The PDK used here is ASAP7 with modified .lib files: the timing, capacitance and power values were changed, while the .lef, .gds and wire RC files are unchanged. All results below are for the modified .lib, and differ from what the original PDK gives.

**src/rtl/bcd_display_mux.sv**
```systemverilog
// Time-multiplexed 3-digit common-anode 7-segment driver fed by a 12-bit BCD word.
// Define BCD_DISPLAY_MUX_LZB_EN to blank leading zeros on the tens and hundreds digits.
module bcd_display_mux #(
    parameter int REFRESH_DIV = 50000,
    parameter int DIV_W       = 16,
    parameter int BLANK_CYC   = 4
) (
    input  logic        clk,
    input  logic        rst,
    input  logic [11:0] bcd_in,
    output logic [6:0]  seg,
    output logic [2:0]  an,
    output logic        frame_done
);

    localparam logic [1:0] DIG_UNITS    = 2'd0;
    localparam logic [1:0] DIG_TENS     = 2'd1;
    localparam logic [1:0] DIG_HUNDREDS = 2'd2;

    logic [DIV_W-1:0] div_cnt_q, div_cnt_d;
    logic [1:0]       dig_sel_q, dig_sel_d;
    logic [11:0]      shadow_q, shadow_d;
    logic [6:0]       seg_q, seg_d;
    logic [2:0]       an_q, an_d;
    logic             frame_done_q, frame_done_d;

    logic tick;
    logic capture;
    logic in_gap;
    logic lz_blank;

    function automatic logic [6:0] decode(input logic [3:0] nib);
        logic [6:0] s;
        case (nib)
            4'd0:    s = 7'h40;
            4'd1:    s = 7'h79;
            4'd2:    s = 7'h24;
            4'd3:    s = 7'h30;
            4'd4:    s = 7'h19;
            4'd5:    s = 7'h12;
            4'd6:    s = 7'h02;
            4'd7:    s = 7'h78;
            4'd8:    s = 7'h00;
            4'd9:    s = 7'h10;
            default: s = 7'h3F;
        endcase
        return s;
    endfunction

    assign tick    = (div_cnt_q == DIV_W'(REFRESH_DIV - 1));
    assign capture = tick && (dig_sel_q == DIG_HUNDREDS);

    // With no gap configured the comparison would be constant-false, so it is elided.
    generate
        if (BLANK_CYC == 0) begin : g_no_gap
            assign in_gap = 1'b0;
        end else begin : g_gap
            assign in_gap = (div_cnt_q < DIV_W'(BLANK_CYC));
        end
    endgenerate

`ifdef BCD_DISPLAY_MUX_LZB_EN
    assign lz_blank = ((dig_sel_q == DIG_HUNDREDS) && (shadow_q[11:8] == 4'h0)) ||
                      ((dig_sel_q == DIG_TENS)     && (shadow_q[11:4] == 8'h00));
`else
    assign lz_blank = 1'b0;
`endif

    always_comb begin
        div_cnt_d    = tick ? '0 : div_cnt_q + DIV_W'(1);
        shadow_d     = capture ? bcd_in : shadow_q;
        frame_done_d = capture;
        dig_sel_d    = DIG_UNITS;
        case (dig_sel_q)
            DIG_UNITS:    dig_sel_d = tick ? DIG_TENS     : DIG_UNITS;
            DIG_TENS:     dig_sel_d = tick ? DIG_HUNDREDS : DIG_TENS;
            DIG_HUNDREDS: dig_sel_d = tick ? DIG_UNITS    : DIG_HUNDREDS;
            default:      dig_sel_d = DIG_UNITS;
        endcase
    end

    // Outputs are registered from the current slot state, so they trail div_cnt by one cycle.
    always_comb begin
        an_d  = 3'b111;
        seg_d = 7'h7F;
        if (!in_gap && !lz_blank) begin
            case (dig_sel_q)
                DIG_UNITS: begin
                    an_d  = 3'b110;
                    seg_d = decode(shadow_q[3:0]);
                end
                DIG_TENS: begin
                    an_d  = 3'b101;
                    seg_d = decode(shadow_q[7:4]);
                end
                DIG_HUNDREDS: begin
                    an_d  = 3'b011;
                    seg_d = decode(shadow_q[11:8]);
                end
                default: begin
                    an_d  = 3'b111;
                    seg_d = 7'h7F;
                end
            endcase
        end
    end

    always_ff @(posedge clk or negedge rst) begin
        if (!rst) begin
            div_cnt_q    <= '0;
            dig_sel_q    <= DIG_UNITS;
            shadow_q     <= 12'h000;
            seg_q        <= 7'h7F;
            an_q         <= 3'b111;
            frame_done_q <= 1'b0;
        end else begin
            div_cnt_q    <= div_cnt_d;
            dig_sel_q    <= dig_sel_d;
            shadow_q     <= shadow_d;
            seg_q        <= seg_d;
            an_q         <= an_d;
            frame_done_q <= frame_done_d;
        end
    end

    assign seg        = seg_q;
    assign an         = an_q;
    assign frame_done = frame_done_q;

endmodule

```
**config.mk**
```make
export PLATFORM = asap7
export DESIGN_NAME = bcd_display_mux
export DESIGN_NICKNAME = d
export VERILOG_FILES = /design/src/rtl/bcd_display_mux.sv
export SDC_FILE = /design/constraint.sdc
export NUM_CORES = 1
export LEC_CHECK = 0
export BC_NLDM_LIB_FILES = /design/modified/asap7sc7p5t_AO_RVT_FF_nldm_211120.lib /design/modified/asap7sc7p5t_INVBUF_RVT_FF_nldm_220122.lib /design/modified/asap7sc7p5t_OA_RVT_FF_nldm_211120.lib /design/modified/asap7sc7p5t_SIMPLE_RVT_FF_nldm_211120.lib /design/modified/asap7sc7p5t_SEQ_RVT_FF_nldm_220123.lib
export BUFFER_PORTS_ARGS = -buffer_cell BUFx2_ASAP7_75t_R
export CAP_MARGIN = 10
export CORE_MARGIN = 0.75
export CORE_UTILIZATION = 40
export CORNER = BC
export DETAILED_ROUTE_END_ITERATION = 8
export PLACE_DENSITY = 0.64
export SLEW_MARGIN = 10
export SYNTH_ARGS = -nofsm -noshare
export SYNTH_HDL_FRONTEND = slang
export SYNTH_SLANG_ARGS = --single-unit
```
**constraint.sdc**
```tcl
# times in ps, capacitances in fF
create_clock -name clk -period 280 [get_ports clk]
set_clock_uncertainty 20 [all_clocks]
set_input_delay 14 -clock clk [delete_from_list [all_inputs] [get_ports clk]]
set_output_delay 14 -clock clk [all_outputs]
set_load 3 [all_outputs]
```
**asap7_excerpts/config.mk**
```make
# From asap7/config.mk (excerpt)
# A value set with ?= is a default, which the design's own settings replace.
export DONT_USE_CELLS          = *x1p*_ASAP7* *xp*_ASAP7*
export DONT_USE_CELLS          += SDF* ICG*
export IO_PLACER_H             ?= M4
export IO_PLACER_V             ?= M5
export MIN_ROUTING_LAYER       ?= M2
export MIN_CLK_ROUTING_LAYER   ?= M4
export MAX_ROUTING_LAYER       ?= M7
```
**asap7_excerpts/tech.lef**
```lef
# From asap7/lef/asap7_tech_1x_201209.lef (excerpt)
LAYER M2
  TYPE ROUTING ;
  DIRECTION HORIZONTAL ;
  WIDTH 0.018 ;
  PITCH 0.045 0.036 ;
END M2
LAYER M3
  TYPE ROUTING ;
  DIRECTION VERTICAL ;
  PITCH 0.036 ;
  WIDTH 0.018 ;
END M3
LAYER M4
  TYPE ROUTING ;
  DIRECTION HORIZONTAL ;
  PITCH 0.048 ;
  WIDTH 0.024 ;
END M4
LAYER M5
  TYPE ROUTING ;
  DIRECTION VERTICAL ;
  PITCH 0.048 ;
  WIDTH 0.024 ;
END M5
LAYER M6
  TYPE ROUTING ;
  DIRECTION HORIZONTAL ;
  PITCH 0.064 ;
  WIDTH 0.032 ;
END M6
LAYER M7
  TYPE ROUTING ;
  DIRECTION VERTICAL ;
  PITCH 0.064 ;
  WIDTH 0.032 ;
  TYPE ROUTING ;
  DIRECTION VERTICAL ;
END M7
# From asap7/lef/asap7sc7p5t_28_R_1x_220121a.lef (excerpt)
SITE asap7sc7p5t
  CLASS CORE ;
  SIZE 0.054 BY 0.270 ;
END asap7sc7p5t
```
**asap7_excerpts/setRC.tcl**
```tcl
# From asap7/setRC.tcl (excerpt)
# kohm/um and fF/um, for estimates until the routed wires are extracted.
set_layer_rc -layer M2 -resistance 4.62311E-02 -capacitance 1.84542E-01
set_layer_rc -layer M3 -resistance 3.63251E-02 -capacitance 1.53955E-01
set_layer_rc -layer M4 -resistance 2.03083E-02 -capacitance 1.89434E-01
set_layer_rc -layer M5 -resistance 1.93005E-02 -capacitance 1.71593E-01
set_layer_rc -layer M6 -resistance 1.18619E-02 -capacitance 1.76146E-01
set_layer_rc -layer M7 -resistance 1.25311E-02 -capacitance 1.47030E-01
set_wire_rc -signal -resistance 3.23151E-02 -capacitance 1.73323E-01
set_wire_rc -clock -resistance 5.13971E-02 -capacitance 1.44549E-01
```
**asap7_excerpts/modified/cells.lib**
```liberty
/* modified .lib: these are not the original PDK's values */
/* An excerpt, not the whole library; the values are the modified ones that the flow read. Cells:
   for some kinds of gate, the type with the most total area after synthesis of run 1. It also
   covers part of the worst setup path after synthesis of run 1. Some of that path's arcs have their
   delay table, with only the index points near the path's slews and loads. Of an arc's conditions,
   only those that set its delay on the path are kept. Further tables are examples, with their first
   few index points only. All files have the units and conditions of the first. Everything else is
   left out. */
/* /design/modified/asap7sc7p5t_AO_RVT_FF_nldm_211120.lib (modified) */
library (asap7sc7p5t_AO_RVT_FF_nldm_211120) {
  delay_model : table_lookup;
  capacitive_load_unit (1,ff);
  leakage_power_unit : "1pW";
  time_unit : "1ps";
  voltage_unit : "1V";
  nom_voltage : 0.77;
  lu_table_template (delay_template_7x7_x1) {
    variable_1 : input_net_transition;
    variable_2 : total_output_net_capacitance;
  }
  cell (AO21x1_ASAP7_75t_R) {
    area : 0.08748;
    leakage_power () {
      value : 71.3531;
    }
    pin (Y) {
      direction : output;
      function : "(A1 * A2) + (B)";
      max_capacitance : 46.08;
      timing () {
        related_pin : "A1";
        timing_sense : positive_unate;
        timing_type : combinational;
        cell_rise (delay_template_7x7_x1) {
          index_1 ("5, 10");
          index_2 ("0.72, 1.44");
          values ( \
            "13.1669, 15.5959", \
            "14.1044, 16.5374" \
          );
        }
      }
    }
    pin (A1) {
      direction : input;
      capacitance : 0.564207;
      rise_capacitance : 0.564207;
      fall_capacitance : 0.556553;
    }
    pin (A2) {
      direction : input;
      capacitance : 0.577097;
      rise_capacitance : 0.577097;
      fall_capacitance : 0.576941;
    }
    pin (B) {
      direction : input;
      capacitance : 0.577361;
      rise_capacitance : 0.570404;
      fall_capacitance : 0.577361;
    }
  }
}
/* /design/modified/asap7sc7p5t_INVBUF_RVT_FF_nldm_220122.lib (modified) */
library (asap7sc7p5t_INVBUF_RVT_FF_nldm_211120) {
  lu_table_template (delay_template_7x7_x1) {
    variable_1 : input_net_transition;
    variable_2 : total_output_net_capacitance;
  }
  cell (BUFx2_ASAP7_75t_R) {
    area : 0.0729;
    leakage_power () {
      value : 66.9735;
    }
    pin (Y) {
      direction : output;
      function : "A";
      max_capacitance : 92.16;
      timing () {
        related_pin : "A";
        timing_sense : positive_unate;
        timing_type : combinational;
        cell_fall (delay_template_7x7_x1) {
          index_1 ("5, 10, 20");
          index_2 ("5.76, 11.52, 23.04");
          values ( \
            "18.4499, 25.0448, 37.8306", \
            "19.9797, 26.5726, 39.3726", \
            "22.9599, 29.5127, 42.3056" \
          );
        }
      }
    }
    pin (A) {
      direction : input;
      capacitance : 0.628976;
      rise_capacitance : 0.628976;
      fall_capacitance : 0.62861;
    }
  }
  cell (BUFx3_ASAP7_75t_R) {
    area : 0.08748;
    pin (Y) {
      direction : output;
      function : "A";
      max_capacitance : 92.16;
      timing () {
        related_pin : "A";
        timing_sense : positive_unate;
        timing_type : combinational;
        cell_fall (delay_template_7x7_x1) {
          index_1 ("10, 20, 40");
          index_2 ("5.76, 11.52");
          values ( \
            "17.2049, 21.7645", \
            "20.1362, 24.708", \
            "24.7272, 29.3889" \
          );
        }
      }
    }
    pin (A) {
      direction : input;
      capacitance : 0.755929;
      rise_capacitance : 0.755769;
      fall_capacitance : 0.755929;
    }
  }
  cell (INVx1_ASAP7_75t_R) {
    area : 0.04374;
    leakage_power () {
      value : 20.222;
    }
    pin (Y) {
      direction : output;
      function : "!A";
      max_capacitance : 46.08;
      timing () {
        related_pin : "A";
        timing_sense : negative_unate;
        timing_type : combinational;
        cell_rise (delay_template_7x7_x1) {
          index_1 ("5, 10, 20");
          index_2 ("0.72, 1.44, 2.88");
          values ( \
            "6.8984, 9.52142, 14.6577", \
            "8.86151, 11.755, 16.8682", \
            "11.6397, 15.4832, 21.5396" \
          );
        }
      }
    }
    pin (A) {
      direction : input;
      capacitance : 0.765762;
      rise_capacitance : 0.765719;
      fall_capacitance : 0.765762;
    }
  }
}
/* /design/modified/asap7sc7p5t_OA_RVT_FF_nldm_211120.lib (modified) */
library (asap7sc7p5t_OA_RVT_FF_nldm_211120) {
  lu_table_template (delay_template_7x7_x1) {
    variable_1 : input_net_transition;
    variable_2 : total_output_net_capacitance;
  }
  cell (OA21x2_ASAP7_75t_R) {
    area : 0.10206;
    leakage_power () {
      value : 97.0823;
    }
    pin (Y) {
      direction : output;
      function : "(A1 * B) + (A2 * B)";
      max_capacitance : 92.16;
      timing () {
        related_pin : "B";
        timing_sense : positive_unate;
        timing_type : combinational;
        when : "(A1 * !A2)";
        cell_rise (delay_template_7x7_x1) {
          index_1 ("10, 20, 40");
          index_2 ("1.44, 2.88");
          values ( \
            "22.9659, 26.3819", \
            "25.3683, 28.7796", \
            "29.0954, 32.5956" \
          );
        }
      }
    }
    pin (A1) {
      direction : input;
      capacitance : 0.581256;
      rise_capacitance : 0.573513;
      fall_capacitance : 0.581256;
    }
    pin (A2) {
      direction : input;
      capacitance : 0.609581;
      rise_capacitance : 0.609581;
      fall_capacitance : 0.609516;
    }
    pin (B) {
      direction : input;
      capacitance : 0.598142;
      rise_capacitance : 0.598142;
      fall_capacitance : 0.591497;
    }
  }
}
/* /design/modified/asap7sc7p5t_SIMPLE_RVT_FF_nldm_211120.lib (modified) */
library (asap7sc7p5t_SIMPLE_RVT_FF_nldm_250407) {
  lu_table_template (delay_template_7x7) {
    variable_1 : input_net_transition;
    variable_2 : total_output_net_capacitance;
  }
  power_lut_template (power_template_7x7) {
    variable_1 : input_transition_time;
    variable_2 : total_output_net_capacitance;
  }
  cell (AND3x1_ASAP7_75t_R) {
    area : 0.08748;
    cell_leakage_power : 63.1927;
    leakage_power () {
      value : 63.1927;
    }
    pin (Y) {
      direction : output;
      function : "(A * B * C)";
      max_capacitance : 46.08;
      timing () {
        related_pin : "A";
        timing_sense : positive_unate;
        timing_type : combinational;
        cell_rise (delay_template_7x7) {
          index_1 ("5, 10, 20");
          index_2 ("0.72, 1.44");
          values ( \
            "20.3637, 23.6733", \
            "21.9871, 25.2783", \
            "25.2052, 28.5137" \
          );
        }
      }
    }
    pin (A) {
      direction : input;
      capacitance : 0.516124;
      rise_capacitance : 0.515413;
      fall_capacitance : 0.516124;
    }
    pin (B) {
      direction : input;
      capacitance : 0.483833;
      rise_capacitance : 0.483833;
      fall_capacitance : 0.475008;
    }
    pin (C) {
      direction : input;
      capacitance : 0.509879;
      rise_capacitance : 0.509879;
      fall_capacitance : 0.500448;
    }
  }
  cell (MAJx2_ASAP7_75t_R) {
    area : 0.13122;
    cell_leakage_power : 86.049;
    leakage_power () {
      value : 86.049;
    }
    pin (Y) {
      direction : output;
      function : "(A * B) + (A * C) + (B * C)";
      max_capacitance : 92.16;
      timing () {
        related_pin : "A";
        timing_sense : positive_unate;
        timing_type : combinational;
        cell_rise (delay_template_7x7) {
          index_1 ("5, 10, 20");
          index_2 ("1.44, 2.88");
          values ( \
            "17.5831, 20.3034", \
            "19.1113, 21.8274", \
            "22.1342, 24.8423" \
          );
        }
      }
    }
    pin (A) {
      direction : input;
      capacitance : 0.580878;
      rise_capacitance : 0.580878;
      fall_capacitance : 0.580609;
    }
    pin (B) {
      direction : input;
      capacitance : 1.10062;
      rise_capacitance : 1.09089;
      fall_capacitance : 1.10062;
    }
    pin (C) {
      direction : input;
      capacitance : 0.947813;
      rise_capacitance : 0.945569;
      fall_capacitance : 0.947813;
    }
  }
  cell (NAND2x1_ASAP7_75t_R) {
    area : 0.08748;
    cell_leakage_power : 37.9719;
    leakage_power () {
      value : 37.9719;
    }
    pin (Y) {
      direction : output;
      function : "(!A) + (!B)";
      max_capacitance : 46.08;
      timing () {
        related_pin : "B";
        timing_sense : negative_unate;
        timing_type : combinational;
        cell_rise (delay_template_7x7) {
          index_1 ("20, 40");
          index_2 ("0.72, 1.44");
          values ( \
            "14.6675, 18.7464", \
            "19.4614, 24.8054" \
          );
        }
      }
      internal_power () {
        related_pin : "B";
        rise_power (power_template_7x7) {
          index_1 ("5, 10, 20");
          index_2 ("0.72, 1.44, 2.88");
          values ( \
            "0.297841, 0.325636, 0.351069", \
            "0.271648, 0.295764, 0.323814", \
            "0.262389, 0.276815, 0.29617" \
          );
        }
      }
    }
    pin (A) {
      direction : input;
      capacitance : 1.24083;
      rise_capacitance : 1.24083;
      fall_capacitance : 1.20211;
    }
    pin (B) {
      direction : input;
      capacitance : 1.24263;
      rise_capacitance : 1.24078;
      fall_capacitance : 1.24263;
    }
  }
  cell (NOR2x1_ASAP7_75t_R) {
    area : 0.08748;
    cell_leakage_power : 33.0285;
    leakage_power () {
      value : 33.0285;
    }
    pin (Y) {
      direction : output;
      function : "(!A * !B)";
      max_capacitance : 46.08;
      timing () {
        related_pin : "A";
        timing_sense : negative_unate;
        timing_type : combinational;
        cell_rise (delay_template_7x7) {
          index_1 ("5, 10, 20");
          index_2 ("0.72, 1.44");
          values ( \
            "7.82545, 10.0042", \
            "9.23107, 11.4793", \
            "11.042, 13.7225" \
          );
        }
      }
    }
    pin (A) {
      direction : input;
      capacitance : 1.14391;
      rise_capacitance : 1.10539;
      fall_capacitance : 1.14391;
    }
    pin (B) {
      direction : input;
      capacitance : 1.1594;
      rise_capacitance : 1.1594;
      fall_capacitance : 1.15734;
    }
  }
  cell (OR2x2_ASAP7_75t_R) {
    area : 0.08748;
    pin (Y) {
      direction : output;
      function : "(A) + (B)";
      max_capacitance : 92.16;
      timing () {
        related_pin : "B";
        timing_sense : positive_unate;
        timing_type : combinational;
        cell_fall (delay_template_7x7) {
          index_1 ("20, 40");
          index_2 ("2.88, 5.76");
          values ( \
            "23.8783, 28.1106", \
            "28.7191, 33.029" \
          );
        }
      }
    }
    pin (A) {
      direction : input;
      capacitance : 0.648754;
      rise_capacitance : 0.634507;
      fall_capacitance : 0.648754;
    }
    pin (B) {
      direction : input;
      capacitance : 0.646407;
      rise_capacitance : 0.646407;
      fall_capacitance : 0.645762;
    }
  }
  cell (OR4x1_ASAP7_75t_R) {
    area : 0.10206;
    cell_leakage_power : 71.7046;
    leakage_power () {
      value : 71.7046;
    }
    pin (Y) {
      direction : output;
      function : "(A) + (B) + (C) + (D)";
      max_capacitance : 46.08;
    }
    pin (A) {
      direction : input;
      capacitance : 0.742331;
      rise_capacitance : 0.742331;
      fall_capacitance : 0.740579;
    }
    pin (B) {
      direction : input;
      capacitance : 0.693419;
      rise_capacitance : 0.680423;
      fall_capacitance : 0.693419;
    }
    pin (C) {
      direction : input;
      capacitance : 0.691937;
      rise_capacitance : 0.677623;
      fall_capacitance : 0.691937;
    }
    pin (D) {
      direction : input;
      capacitance : 0.712401;
      rise_capacitance : 0.696837;
      fall_capacitance : 0.712401;
    }
  }
  cell (TIEHIx1_ASAP7_75t_R) {
    area : 0.04374;
    cell_leakage_power : 0.761064;
    leakage_power () {
      value : 0.761064;
    }
    pin (H) {
      direction : output;
      function : "1";
    }
  }
  cell (XOR2x2_ASAP7_75t_R) {
    area : 0.16038;
    cell_leakage_power : 152.988;
    leakage_power () {
      value : 152.988;
    }
    pin (Y) {
      direction : output;
      function : "(A * !B) + (!A * B)";
      max_capacitance : 92.16;
      timing () {
        related_pin : "A";
        timing_sense : non_unate;
        timing_type : combinational;
        cell_rise (delay_template_7x7) {
          index_1 ("5, 10, 20");
          index_2 ("1.44, 2.88, 5.76");
          values ( \
            "22.0626, 24.5318, 28.7351", \
            "23.4641, 25.9372, 30.1397", \
            "25.9014, 28.3766, 32.5817" \
          );
        }
      }
      internal_power () {
        related_pin : "B";
        rise_power (power_template_7x7) {
          index_1 ("5, 10");
          index_2 ("1.44, 2.88");
          values ( \
            "0.91889, 0.928487", \
            "0.910189, 0.921725" \
          );
        }
      }
    }
    pin (A) {
      direction : input;
      capacitance : 0.786703;
      rise_capacitance : 0.725788;
      fall_capacitance : 0.786703;
    }
    pin (B) {
      direction : input;
      capacitance : 0.854575;
      rise_capacitance : 0.854575;
      fall_capacitance : 0.849408;
    }
  }
}
/* /design/modified/asap7sc7p5t_SEQ_RVT_FF_nldm_220123.lib (modified) */
library (asap7sc7p5t_SEQ_RVT_FF_nldm_220123) {
  lu_table_template (delay_template_7x7) {
    variable_1 : input_net_transition;
    variable_2 : total_output_net_capacitance;
  }
  power_lut_template (passive_power_template_7x1) {
    variable_1 : input_transition_time;
  }
  cell (DFFASRHQNx1_ASAP7_75t_R) {
    area : 0.37908;
    leakage_power () {
      value : 156.35;
    }
    pin (QN) {
      direction : output;
      function : "IQN";
      max_capacitance : 46.08;
      timing () {
        related_pin : "CLK";
        timing_sense : non_unate;
        timing_type : rising_edge;
        cell_fall (delay_template_7x7) {
          index_1 ("5, 10");
          index_2 ("2.88, 5.76, 11.52");
          values ( \
            "59.3809, 71.6152, 91.3456", \
            "61.334, 73.5646, 93.2943" \
          );
        }
      }
    }
    pin (CLK) {
      direction : input;
      capacitance : 0.588688;
      rise_capacitance : 0.588688;
      fall_capacitance : 0.588461;
      internal_power () {
        when : "(!D * !RESETN * !SETN * !QN)";
        rise_power (passive_power_template_7x1) {
          index_1 ("5, 10, 20");
          values ( \
            "0.357915, 0.352736, 0.34772" \
          );
        }
      }
    }
    pin (D) {
      direction : input;
      capacitance : 0.729412;
      rise_capacitance : 0.729412;
      fall_capacitance : 0.725998;
    }
    pin (RESETN) {
      direction : input;
      capacitance : 0.939404;
      rise_capacitance : 0.939404;
      fall_capacitance : 0.936355;
    }
    pin (SETN) {
      direction : input;
      capacitance : 1.36242;
      rise_capacitance : 1.35967;
      fall_capacitance : 1.36242;
    }
    ff (IQN,IQNN) {
      clear : "!SETN";
      clocked_on : "CLK";
      next_state : "!D";
      preset : "!RESETN";
    }
  }
}
```
The following results are with the modified .lib, not the original.
# [Use of the excerpt's cells after synthesis of run 1]
[synth_cells_by_type] cell_type="DFFASRHQNx1" count=41 total_area_um2=15.542
[synth_cells_by_type] cell_type="NAND2x1" count=22 total_area_um2=1.925
[synth_cells_by_type] cell_type="XOR2x2" count=10 total_area_um2=1.604
[synth_cells_by_type] cell_type="OA21x2" count=14 total_area_um2=1.429
[synth_cells_by_type] cell_type="AND3x1" count=14 total_area_um2=1.225
[synth_cells_by_type] cell_type="INVx1" count=28 total_area_um2=1.225
[synth_cells_by_type] cell_type="OR4x1" count=9 total_area_um2=0.919
[synth_cells_by_type] cell_type="AO21x1" count=8 total_area_um2=0.700
[synth_cells_by_type] cell_type="BUFx2" count=6 total_area_um2=0.437
[synth_cells_by_type] cell_type="MAJx2" count=3 total_area_um2=0.394
[synth_cells_by_type] cell_type="NOR2x1" count=4 total_area_um2=0.350
[synth_cells_by_type] cell_type="OR2x2" count=2 total_area_um2=0.175
[synth_cells_by_type] cell_type="BUFx3" count=1 total_area_um2=0.087
[synth_cells_by_type] cell_type="TIEHIx1" count=1 total_area_um2=0.044
[synth_cells_by_type] cell_type="other types (16)" count=52 total_area_um2=5.672
[synth_cells_by_type] cell_type="total" count=215 total_area_um2=31.726

# [Cell delays on the worst setup path before layout of run 1]
# No wires, ideal clock.
[synth_path_start] path_kind="reg2reg" launch_clk_at_ps=0.0
[synth_arcs] cell_type="DFFASRHQNx1" pins="CLK->QN" edges="rise->fall" in_slew_ps=0.0 load_fF=3.16 cell_delay_ps=58.6 out_arrival_ps=58.6
[synth_arcs] cell_type="OR2x2" pins="B->Y" edges="fall->fall" in_slew_ps=35.8 load_fF=3.27 cell_delay_ps=28.3 out_arrival_ps=86.9
[synth_arcs] cell_type="OR3x1" pins="C->Y" edges="fall->fall" in_slew_ps=13.7 load_fF=1.30 cell_delay_ps=24.0 out_arrival_ps=110.9
[synth_arcs] cell_type="OR5x1" pins="D->Y" edges="fall->fall" in_slew_ps=12.5 load_fF=0.63 cell_delay_ps=32.9 out_arrival_ps=143.8
[synth_arcs] cell_type="BUFx2" pins="A->Y" edges="fall->fall" in_slew_ps=11.5 load_fF=6.36 cell_delay_ps=21.1 out_arrival_ps=164.9
[synth_arcs] cell_type="BUFx3" pins="A->Y" edges="fall->fall" in_slew_ps=17.8 load_fF=11.16 cell_delay_ps=23.8 out_arrival_ps=188.7
[synth_arcs] cell_type="NAND2x1" pins="B->Y" edges="fall->rise" in_slew_ps=20.4 load_fF=0.60 cell_delay_ps=14.1 out_arrival_ps=202.8
[synth_arcs] cell_type="OA21x2" pins="B->Y" edges="rise->rise" in_slew_ps=26.1 load_fF=0.73 cell_delay_ps=24.8 out_arrival_ps=227.6
[synth_capture] t_arrival_ps=227.6 required_time_ps=241.1 slack_ps=13.5

The following results are with the modified .lib, not the original.
==> results of run 1 <==
## cell usage in the layout, fill, tap and decap left out, types with 2 or more instances in the layout
master,count
BUFx2,81
DFFASRHQNx1,41
TIEHIx1,41
INVx1,28
NAND2x1,21
AND3x1,14
OA21x2,14
BUFx3,14
AND4x1,11
AND2x2,10
XOR2x2,10
OR4x1,9
OR3x1,9
AO21x1,8
NOR2x1,4
OR5x1,4
XNOR2x2,3
MAJx2,3
OAI21x1,3
OR2x2,2
AOI21x1,2
OA211x2,2
## kinds of logic (layout without fill, tap and decap cells)
| logic type | after synthesis | in the layout | synth area share, % |
|---|---|---|---|
| xor gates and xnor gates | 13 | 13 | 6.57 |
| other | 1 | 41 | 0.138 |
| buffers and inverters | 36 | 126 | 5.97 |
| DFF | 41 | 41 | 49.0 |
| AOI/OAI and AO/OA | 35 | 35 | 11.9 |
| and+or+nand+nor | 86 | 86 | 25.2 |
| adders and majority gates | 3 | 3 | 1.24 |
## worst max-delay path: stages, from the launching register on
cell and delay [ps]:
DFFASRHQNx1 68, AND4x1 37, NAND2x1 14, OR5x1 37, BUFx6f 20, NAND2x1 20
OA21x2 25, BUFx2 13
## stage by stage
stage	cell area, um^2	instances	total power (uW)	hold slack (ps)
2_1_floorplan	33.5	255	148	-38.8
3_3_place_gp	37.4	346	158	12.9
3_5_place_dp	37.4	346	158	13.0
4_1_cts	41.6	402	299	0.0121
5_1_grt	42.2	409	309	0.350
6_report	42.2	409	299	1.14
## sequential cells by signal, summed over array words and instances, names as in the netlist
signal      count
frame_done      1
seg             7
shadow_q       12
div_cnt_q      16
dig_sel_q       2
an              3
## worst paths after layout
kind | to | slack (ps) | cells past startpoint
setup / recovery | shadow_q[3] | 3 | 7
hold / removal | shadow_q[5] | 1 | 5
setup reg to reg | shadow_q[3] | 3 | 7
hold reg to reg | div_cnt_q[0] | 37 | 1
max in group asynchronous | shadow_q[0] | 191 | 6
min in group asynchronous | an[2] | 6 | 6
## power by group
group,internal (uW),switching (uW)
logic,16.0,14.7
clock network,49.8,81.0
registers,137,0
total,203,95.7
## final cells by class
cell class,instances,share of cell area (%)
clock buffers,7,1.31
flip-flops and latches,41,36.8
inverters,28,2.90
clock inverters,1,0.173
repair buffers,90,16.2
tie cells,41,4.25
multi-input cells,137,33.9
well taps,64,4.42
## timing repair
action                                 4_1_cts  5_1_grt
hold buffers                                48        3
gates resized for setup                      0        1
setup buffers                                0        4
endpoints found under the hold margin       53        3
setup endpoints to repair                    0       10
## metal layers
metal	share of wire [%]	wire, um	track usage, %
M6	0	0	0
M4	7.9	43	1.74
M3	50	271	13.0
M7	0	0	0
M5	2.2	12	1.73
M2	40	219	14.4
==> flow_summary.json, run 1 <==
{
  "finalSetupViolCount": 0,
  "synth_seq_cells": 41,
  "min_period_ps": 277,
  "place_congestion": 0.570,
  "dp_hpwl_um": 379,
  "status": "complete, no violations",
  "dieArea_um2": 108,
  "yosysUniqueCellTypes": 30,
  "yosysSeqAreaShare_pct": 49.0,
  "synth_most_common_cell": "DFFASRHQNx1",
  "vdd_drop_max_mv": 2.62,
  "antenna_cells": 0,
  "vias": 2371,
  "final-seq-area_um2": 15.5,
  "synthArstFlopShare_pct": 100,
  "powerDensity_mw_per_mm2": 7080,
  "die_w_um": 10.4,
  "drc": 0,
  "numCtsBuffers": 5,
  "multiInputGateArea_um2": 14.3,
  "wl_per_cell_um": 1.33,
  "syn_area_um2": 31.7,
  "hold_violations": 0,
  "clockBufferDepth": 2,
  "drtAntennaViolNets": 0,
  "cp_max_fo": 24,
  "die_h_um": 10.4,
  "leakagePower_uw": 0.0196,
  "ys_warn_count": 1,
  "r2r_start": "div_cnt_q[5]",
  "tns_ps": 0,
  "pre_cts_ws_ps": 18.7,
  "critPathRequiredTime_ps": 285,
  "synth_top_area_cell": "DFFASRHQNx1",
  "arrival_ps": 282,
  "avgViaCountPerCell": 5.80,
  "coreArea_um2": 76.5,
  "grt_pass1_wl_um": 925,
  "fin_ws_ps": 3.14,
  "fin_nets": 358,
  "critical_path.endpoint_type": "flop",
  "grt_max_degree": 32,
  "port_buffers": 24,
  "cp-start-kind": "flop",
  "rsz0062_at_grt": "true",
  "drt_first_iter_violations": 36,
  "drive_above_1_share_pct": 42.3,
  "tightest_slew_ps": 118,
  "min_period_over_period_pct": 98.9,
  "wirelength_um": 546,
  "synthToLayoutAreaGrowth_pct": 33.0,
  "netlist_instances": 215,
  "drv_slew": 0,
  "firstDrtPassIters": 4,
  "yosys-top-cells-area": "DFFASRHQNx1 (49%), NAND2x1 (6.1%), XOR2x2 (5.1%), OA21x2 (4.5%), AND3x1 (3.9%)",
  "grt_pass1_vias": 2179,
  "relSlewSlack_pct": 63.2,
  "synth_top_area_share_pct": 49.0,
  "rows": 32,
  "synth_commonest_cells": "DFFASRHQNx1 (41), INVx1 (28), NAND2x1 (22)",
  "fillers": 452,
  "final_util_pct": 55.1,
  "grtUsageTotal_pct": 6.35,
  "grt-ovfl-total": 0,
  "cts_root_buffer": "BUFx2",
  "hp-class": "input port to flop",
  "worstSkewPairLatency_ps": 40,
  "clock_sinks": 41,
  "startpoint": "div_cnt_q[5]",
  "path_clk_slew_ps": 30,
  "avgSynthCellArea_um2": 0.148,
  "worstHoldStart": "bcd_in[5]",
  "initial_core_util_pct": 41.5,
  "cts_tree": "built",
  "fmax_mhz": 3610,
  "ios": 25,
  "crit_type": "flop to flop",
  "htree_levels": 2,
  "maxCapViolations": 0,
  "dominantRegCellSynth": "DFFASRHQNx1"
}
Note: power is estimated with default switching activity, not from simulation.
==> run 2: changes to the inputs <==
--- a/config.mk
+++ b/config.mk
@@ -9,10 +9,10 @@
 export BUFFER_PORTS_ARGS = -buffer_cell BUFx2_ASAP7_75t_R
 export CAP_MARGIN = 10
 export CORE_MARGIN = 0.75
-export CORE_UTILIZATION = 40
+export CORE_UTILIZATION = 45
 export CORNER = BC
 export DETAILED_ROUTE_END_ITERATION = 8
-export PLACE_DENSITY = 0.64
+export PLACE_DENSITY = 0.74
 export SLEW_MARGIN = 10
 export SYNTH_ARGS = -nofsm -noshare
 export SYNTH_HDL_FRONTEND = slang
The following results are with the modified .lib, not the original.
==> flow_summary.json, run 2 (synthesis results as in run 1) <==
{
  "status": "complete, no violations",
  "wirelength_m2_um": 211,
  "numCtsBuffers": 5,
  "timing.hold.ws_ps": 1.66,
  "worstSkewPairLatency_ps": 39,
  "min_period_ps": 277,
  "path_clk_slew_ps": 27,
  "switchingPower_uw": 88.3,
  "fillers": 398,
  "internal-power_uw": 199,
  "port_buffers": 24,
  "wl_m3_um": 252,
  "firstDrtPassIters": 4,
  "die_w_um": 9.90,
  "clockBufferDepth": 2,
  "powerDensity_mw_per_mm2": 6930,
  "ff2ff_setup_slack_ps": 3,
  "cts_root_buffer": "BUFx2",
  "startpoint": "div_cnt_q[4]",
  "drive_above_1_share_pct": 40.8,
  "tightest_slew_ps": 73.0,
  "synthToLayoutAreaGrowth_pct": 30.5,
  "grt-ovfl-total": 0,
  "largest_reg_flops": 16,
  "initial_core_util_pct": 46.8,
  "critical_path.endpoint_type": "flop",
  "avgViaCountPerCell": 5.78,
  "dp_hpwl_um": 378,
  "wl_per_cell_um": 1.31,
  "crit_type": "flop to flop",
  "final_util_pct": 61.1,
  "combPwrFrac_pct": 9.4,
  "worstHoldStart": "bcd_in[10]",
  "final_common_cell": "BUFx2",
  "min_period_over_period_pct": 98.8,
  "clock_sinks": 41,
  "critPathRequiredTime_ps": 297,
  "relSlewSlack_pct": 77.2,
  "grt_max_degree": 26,
  "r2r_start": "div_cnt_q[4]",
  "arrival_ps": 294,
  "die_h_um": 9.90,
  "cp-start-kind": "flop",
  "ios": 25,
  "drc": 0,
  "hp-class": "input port to flop",
  "cp_max_fo": 4,
  "antenna_cells": 0,
  "wirelength_um": 520,
  "drt_first_iter_violations": 64,
  "largest-register": "div_cnt_q",
  "grt_pass1_vias": 2110,
  "route.m4.wl_um": 44,
  "hold_violations": 0,
  "drv_slew": 0,
  "placed_area_um2": 37.5,
  "sw_frac_of_total_pct": 30.8,
  "grt_pass1_wl_um": 903,
  "drtAntennaViolNets": 0,
  "maxCapViolations": 0,
  "coreArea_um2": 67.8,
  "finish.instance_area_um2": 41.4,
  "fin_nets": 350,
  "tns_ps": 0,
  "finalSetupViolCount": 0,
  "rows": 30,
  "vdd_drop_max_mv": 1.81,
  "final_cell_mix": "BUFx2 (71), DFFASRHQNx1 (41), TIEHIx1 (41)",
  "dpl.cell_count": 344,
  "clock_power_share_pct": 42.7,
  "htree_levels": 2,
  "cts_tree": "built",
  "place_congestion": 0.553,
  "fmax_mhz": 3610,
  "vias": 2289,
  "final_cells": 396,
  "dieArea_um2": 97.9,
  "seqPwrFrac_pct": 47.8,
  "leakagePower_uw": 0.0194,
  "grtUsageTotal_pct": 6.99
}
[run 2: metrics by stage]
step	total power [uW]	setup slack (ps)
after detailed placement	158	18.6
final	287	3.31
after global routing	296	-0.912
after global placement	158	21.2
after floorplan	148	13.5
after CTS	288	5.21
[run 2: layout make-up]
| class | instances | area (um^2) | area share, % |
|---|---|---|---|
| flip-flops and latches | 41 | 15.5 | 37.5 |
| multi-input cells | 137 | 14.2 | 34.4 |
| repair buffers | 82 | 6.28 | 15.2 |
| clock buffers | 7 | 0.554 | 1.34 |
| well taps | 60 | 1.75 | 4.23 |
| inverters | 28 | 1.24 | 2.99 |
| tie cells | 41 | 1.79 | 4.33 |
[run 2: worst paths after layout]
kind,end,depth (start not counted)
min in group asynchronous,shadow_q[0],6
max in group asynchronous,an[2],6
min reg2reg,div_cnt_q[0],1
max,div_cnt_q[15],6
min,shadow_q[10],5
max reg2reg,div_cnt_q[15],6
[run 2: critical path, cell delays in order, from the launching register on]
cell,delay [ps]
DFFASRHQNx1,68
BUFx3,20
OR4x1,36
OR4x1,39
OR4x1,36
OA211x2,34
AO21x2,20
[run 2: per-layer routing]
metal  part of all wire (%)  vias to the layer above  global-route usage [%]
M7                        0                        -                       0
M6                        0                        0                       0
M5                      2.3                        0                    2.42
M4                      8.5                       12                    1.90
M3                       48                       97                    13.9
M2                       41                     1246                    16.0
M1                        -                      934                       -
[run 2: power by group through the flow]
| stage | logic, uW | registers (uW) | clock network (uW) |
|---|---|---|---|
| finish | 27.0 | 137 | 123 |
| global route | 28.8 | 137 | 130 |
| CTS | 26.9 | 137 | 124 |
| detailed placement | 16.1 | 142 | 0 |
| global placement | 16.1 | 142 | 0 |
| floorplan | 5.48 | 142 | 0 |
[run 2: timing repair]
| item | 4_1_cts | 5_1_grt |
|---|---|---|
| endpoints found under the hold margin | 53 | 0 |
| resized for setup | 0 | 1 |
| setup buffers | 0 | 4 |
| hold buffers | 41 | 0 |
| endpoints found under the setup margin | 0 | 10 |
==> run 3: changes to the inputs <==
--- a/config.mk
+++ b/config.mk
@@ -5,13 +5,14 @@
 export SDC_FILE = /design/constraint.sdc
 export NUM_CORES = 1
 export LEC_CHECK = 0
+export ABC_CLOCK_PERIOD_IN_PS = 280
 export BC_NLDM_LIB_FILES = /design/modified/asap7sc7p5t_AO_RVT_FF_nldm_211120.lib /design/modified/asap7sc7p5t_INVBUF_RVT_FF_nldm_220122.lib /design/modified/asap7sc7p5t_OA_RVT_FF_nldm_211120.lib /design/modified/asap7sc7p5t_SIMPLE_RVT_FF_nldm_211120.lib /design/modified/asap7sc7p5t_SEQ_RVT_FF_nldm_220123.lib
 export BUFFER_PORTS_ARGS = -buffer_cell BUFx2_ASAP7_75t_R
 export CAP_MARGIN = 10
-export CORE_MARGIN = 0.75
 export CORE_UTILIZATION = 45
 export CORNER = BC
 export DETAILED_ROUTE_END_ITERATION = 8
+export MAX_ROUTING_LAYER = M5
 export PLACE_DENSITY = 0.74
 export SLEW_MARGIN = 10
 export SYNTH_ARGS = -nofsm -noshare
The following results are with the modified .lib, not the original.
==> flow_summary.json, run 3 (synthesis results as in run 1) <==
{
  "status": "complete, no violations",
  "powerDensity_mw_per_mm2": 7200,
  "crit_type": "flop to flop",
  "cp_max_fo": 12,
  "numCtsBuffers": 5,
  "wl_per_cell_um": 1.41,
  "finalSetupViolCount": 0,
  "grt-ovfl-total": 0,
  "die_w_um": 10.4,
  "largest_reg_flops": 16,
  "rows": 30,
  "port_buffers": 24,
  "dieArea_um2": 108,
  "top_layer_used": "M5",
  "initial_core_util_pct": 46.8,
  "fin_nets": 360,
  "ios": 25,
  "final_cell_mix": "BUFx2 (82), DFFASRHQNx1 (41), TIEHIx1 (41)",
  "min_period_ps": 280,
  "firstDrtPassIters": 4,
  "drc": 0,
  "place_congestion": 0.606,
  "cp-start-kind": "flop",
  "tightest_slew_ps": 118,
  "route.m4.wl_um": 52,
  "leakagePower_uw": 0.0198,
  "grt_pass1_vias": 2216,
  "critical_path.endpoint_type": "flop",
  "htree_levels": 2,
  "critPathRequiredTime_ps": 285,
  "timing.hold.ws_ps": 11.0,
  "hp-class": "input port to flop",
  "vias": 2405,
  "min_period_over_period_pct": 99.9,
  "final_common_cell": "BUFx2",
  "relSlewSlack_pct": 63.1,
  "wirelength_um": 575,
  "dpl.cell_count": 343,
  "wirelength_m2_um": 215,
  "drt_first_iter_violations": 49,
  "grtUsageTotal_pct": 8.75,
  "drtAntennaViolNets": 0,
  "antenna_cells": 0,
  "fmax_mhz": 3570,
  "rsz0062_at_grt": "true",
  "grt_pass1_wl_um": 958,
  "cts_tree": "built",
  "die_h_um": 10.4,
  "largest-register": "div_cnt_q",
  "cts_root_buffer": "BUFx2",
  "coreArea_um2": 67.8,
  "dp_hpwl_um": 379,
  "synthToLayoutAreaGrowth_pct": 33.4,
  "wl_m3_um": 291,
  "avgViaCountPerCell": 5.91,
  "drv_slew": 0,
  "clockBufferDepth": 2,
  "path_clk_slew_ps": 29,
  "vdd_drop_max_mv": 2.25,
  "worstSkewPairLatency_ps": 40,
  "final_cells": 407,
  "arrival_ps": 285,
  "maxCapViolations": 0,
  "hold_violations": 0,
  "drive_above_1_share_pct": 42.7,
  "clock_sinks": 41,
  "grt_max_degree": 32
}
run 3: area by class of cell:
type	instances	area, um^2
tie cells	41	1.79
multi-input cells	137	14.3
clock inverters	1	0.0583
inverters	28	1.22
clock buffers	7	0.598
repair buffers	92	7.06
fillers	369	25.5
flip-flops and latches	41	15.5
well taps	60	1.75
run 3: final timing paths:
kind                                    from      endpoint  slack [ps]  cells past startpoint
worst min-delay path               bcd_in[4]   shadow_q[4]          11                      6
max in group asynchronous                rst  dig_sel_q[0]         191                      6
min in group asynchronous                rst         an[1]          12                      6
worst max register to register  div_cnt_q[5]   shadow_q[2]         0.2                      7
worst max-delay path            div_cnt_q[5]   shadow_q[2]         0.2                      7
worst min register to register  div_cnt_q[0]  div_cnt_q[0]          36                      1
run 3: report_power, final:
part           internal, uW  total (uW)  switching, uW
registers               137         137              0
clock network          54.3         134           79.6
logic                  17.8        33.5           15.7
total                   209         305           95.3
run 3: timing repair:
action	in CTS	in global routing
hold buffers	53	1
endpoints found under the hold margin	52	1
endpoints found under the setup margin	0	8
setup buffers	0	1
resized for setup	0	3
run 3: per-layer routing:
layer | vias to the layer above | GRT usage [%]
M1 | 955 | -
M2 | 1301 | 15.7
M3 | 134 | 13.2
M4 | 15 | 1.40
M5 | 0 | 2.61
M6 | 0 | -
M7 | - | -
run 3: worst max-delay path, stage by stage, from the launching register on:
cell	delay, ps
DFFASRHQNx1	71
AND4x1	40
NAND2x1	15
OR5x1	40
BUFx10	22
NAND2x1	16
OA21x2	23
BUFx2	13
run 3: through the flow:
| stage | setup TNS (ps) | total power [uW] | util, % | area, um^2 | worst slack (ps) |
|---|---|---|---|---|---|
| after global routing | -29.1 | 314 | 62.4 | 42.3 | -4.88 |
| after detailed placement | 0 | 158 | 55.2 | 37.4 | 17.7 |
| after global placement | 0 | 158 | 55.2 | 37.4 | 21.9 |
| final | 0 | 305 | 62.4 | 42.3 | 0.243 |
| after CTS | 0 | 307 | 61.8 | 41.9 | 3.32 |
| after floorplan | 0 | 148 | - | 33.5 | 13.5 |
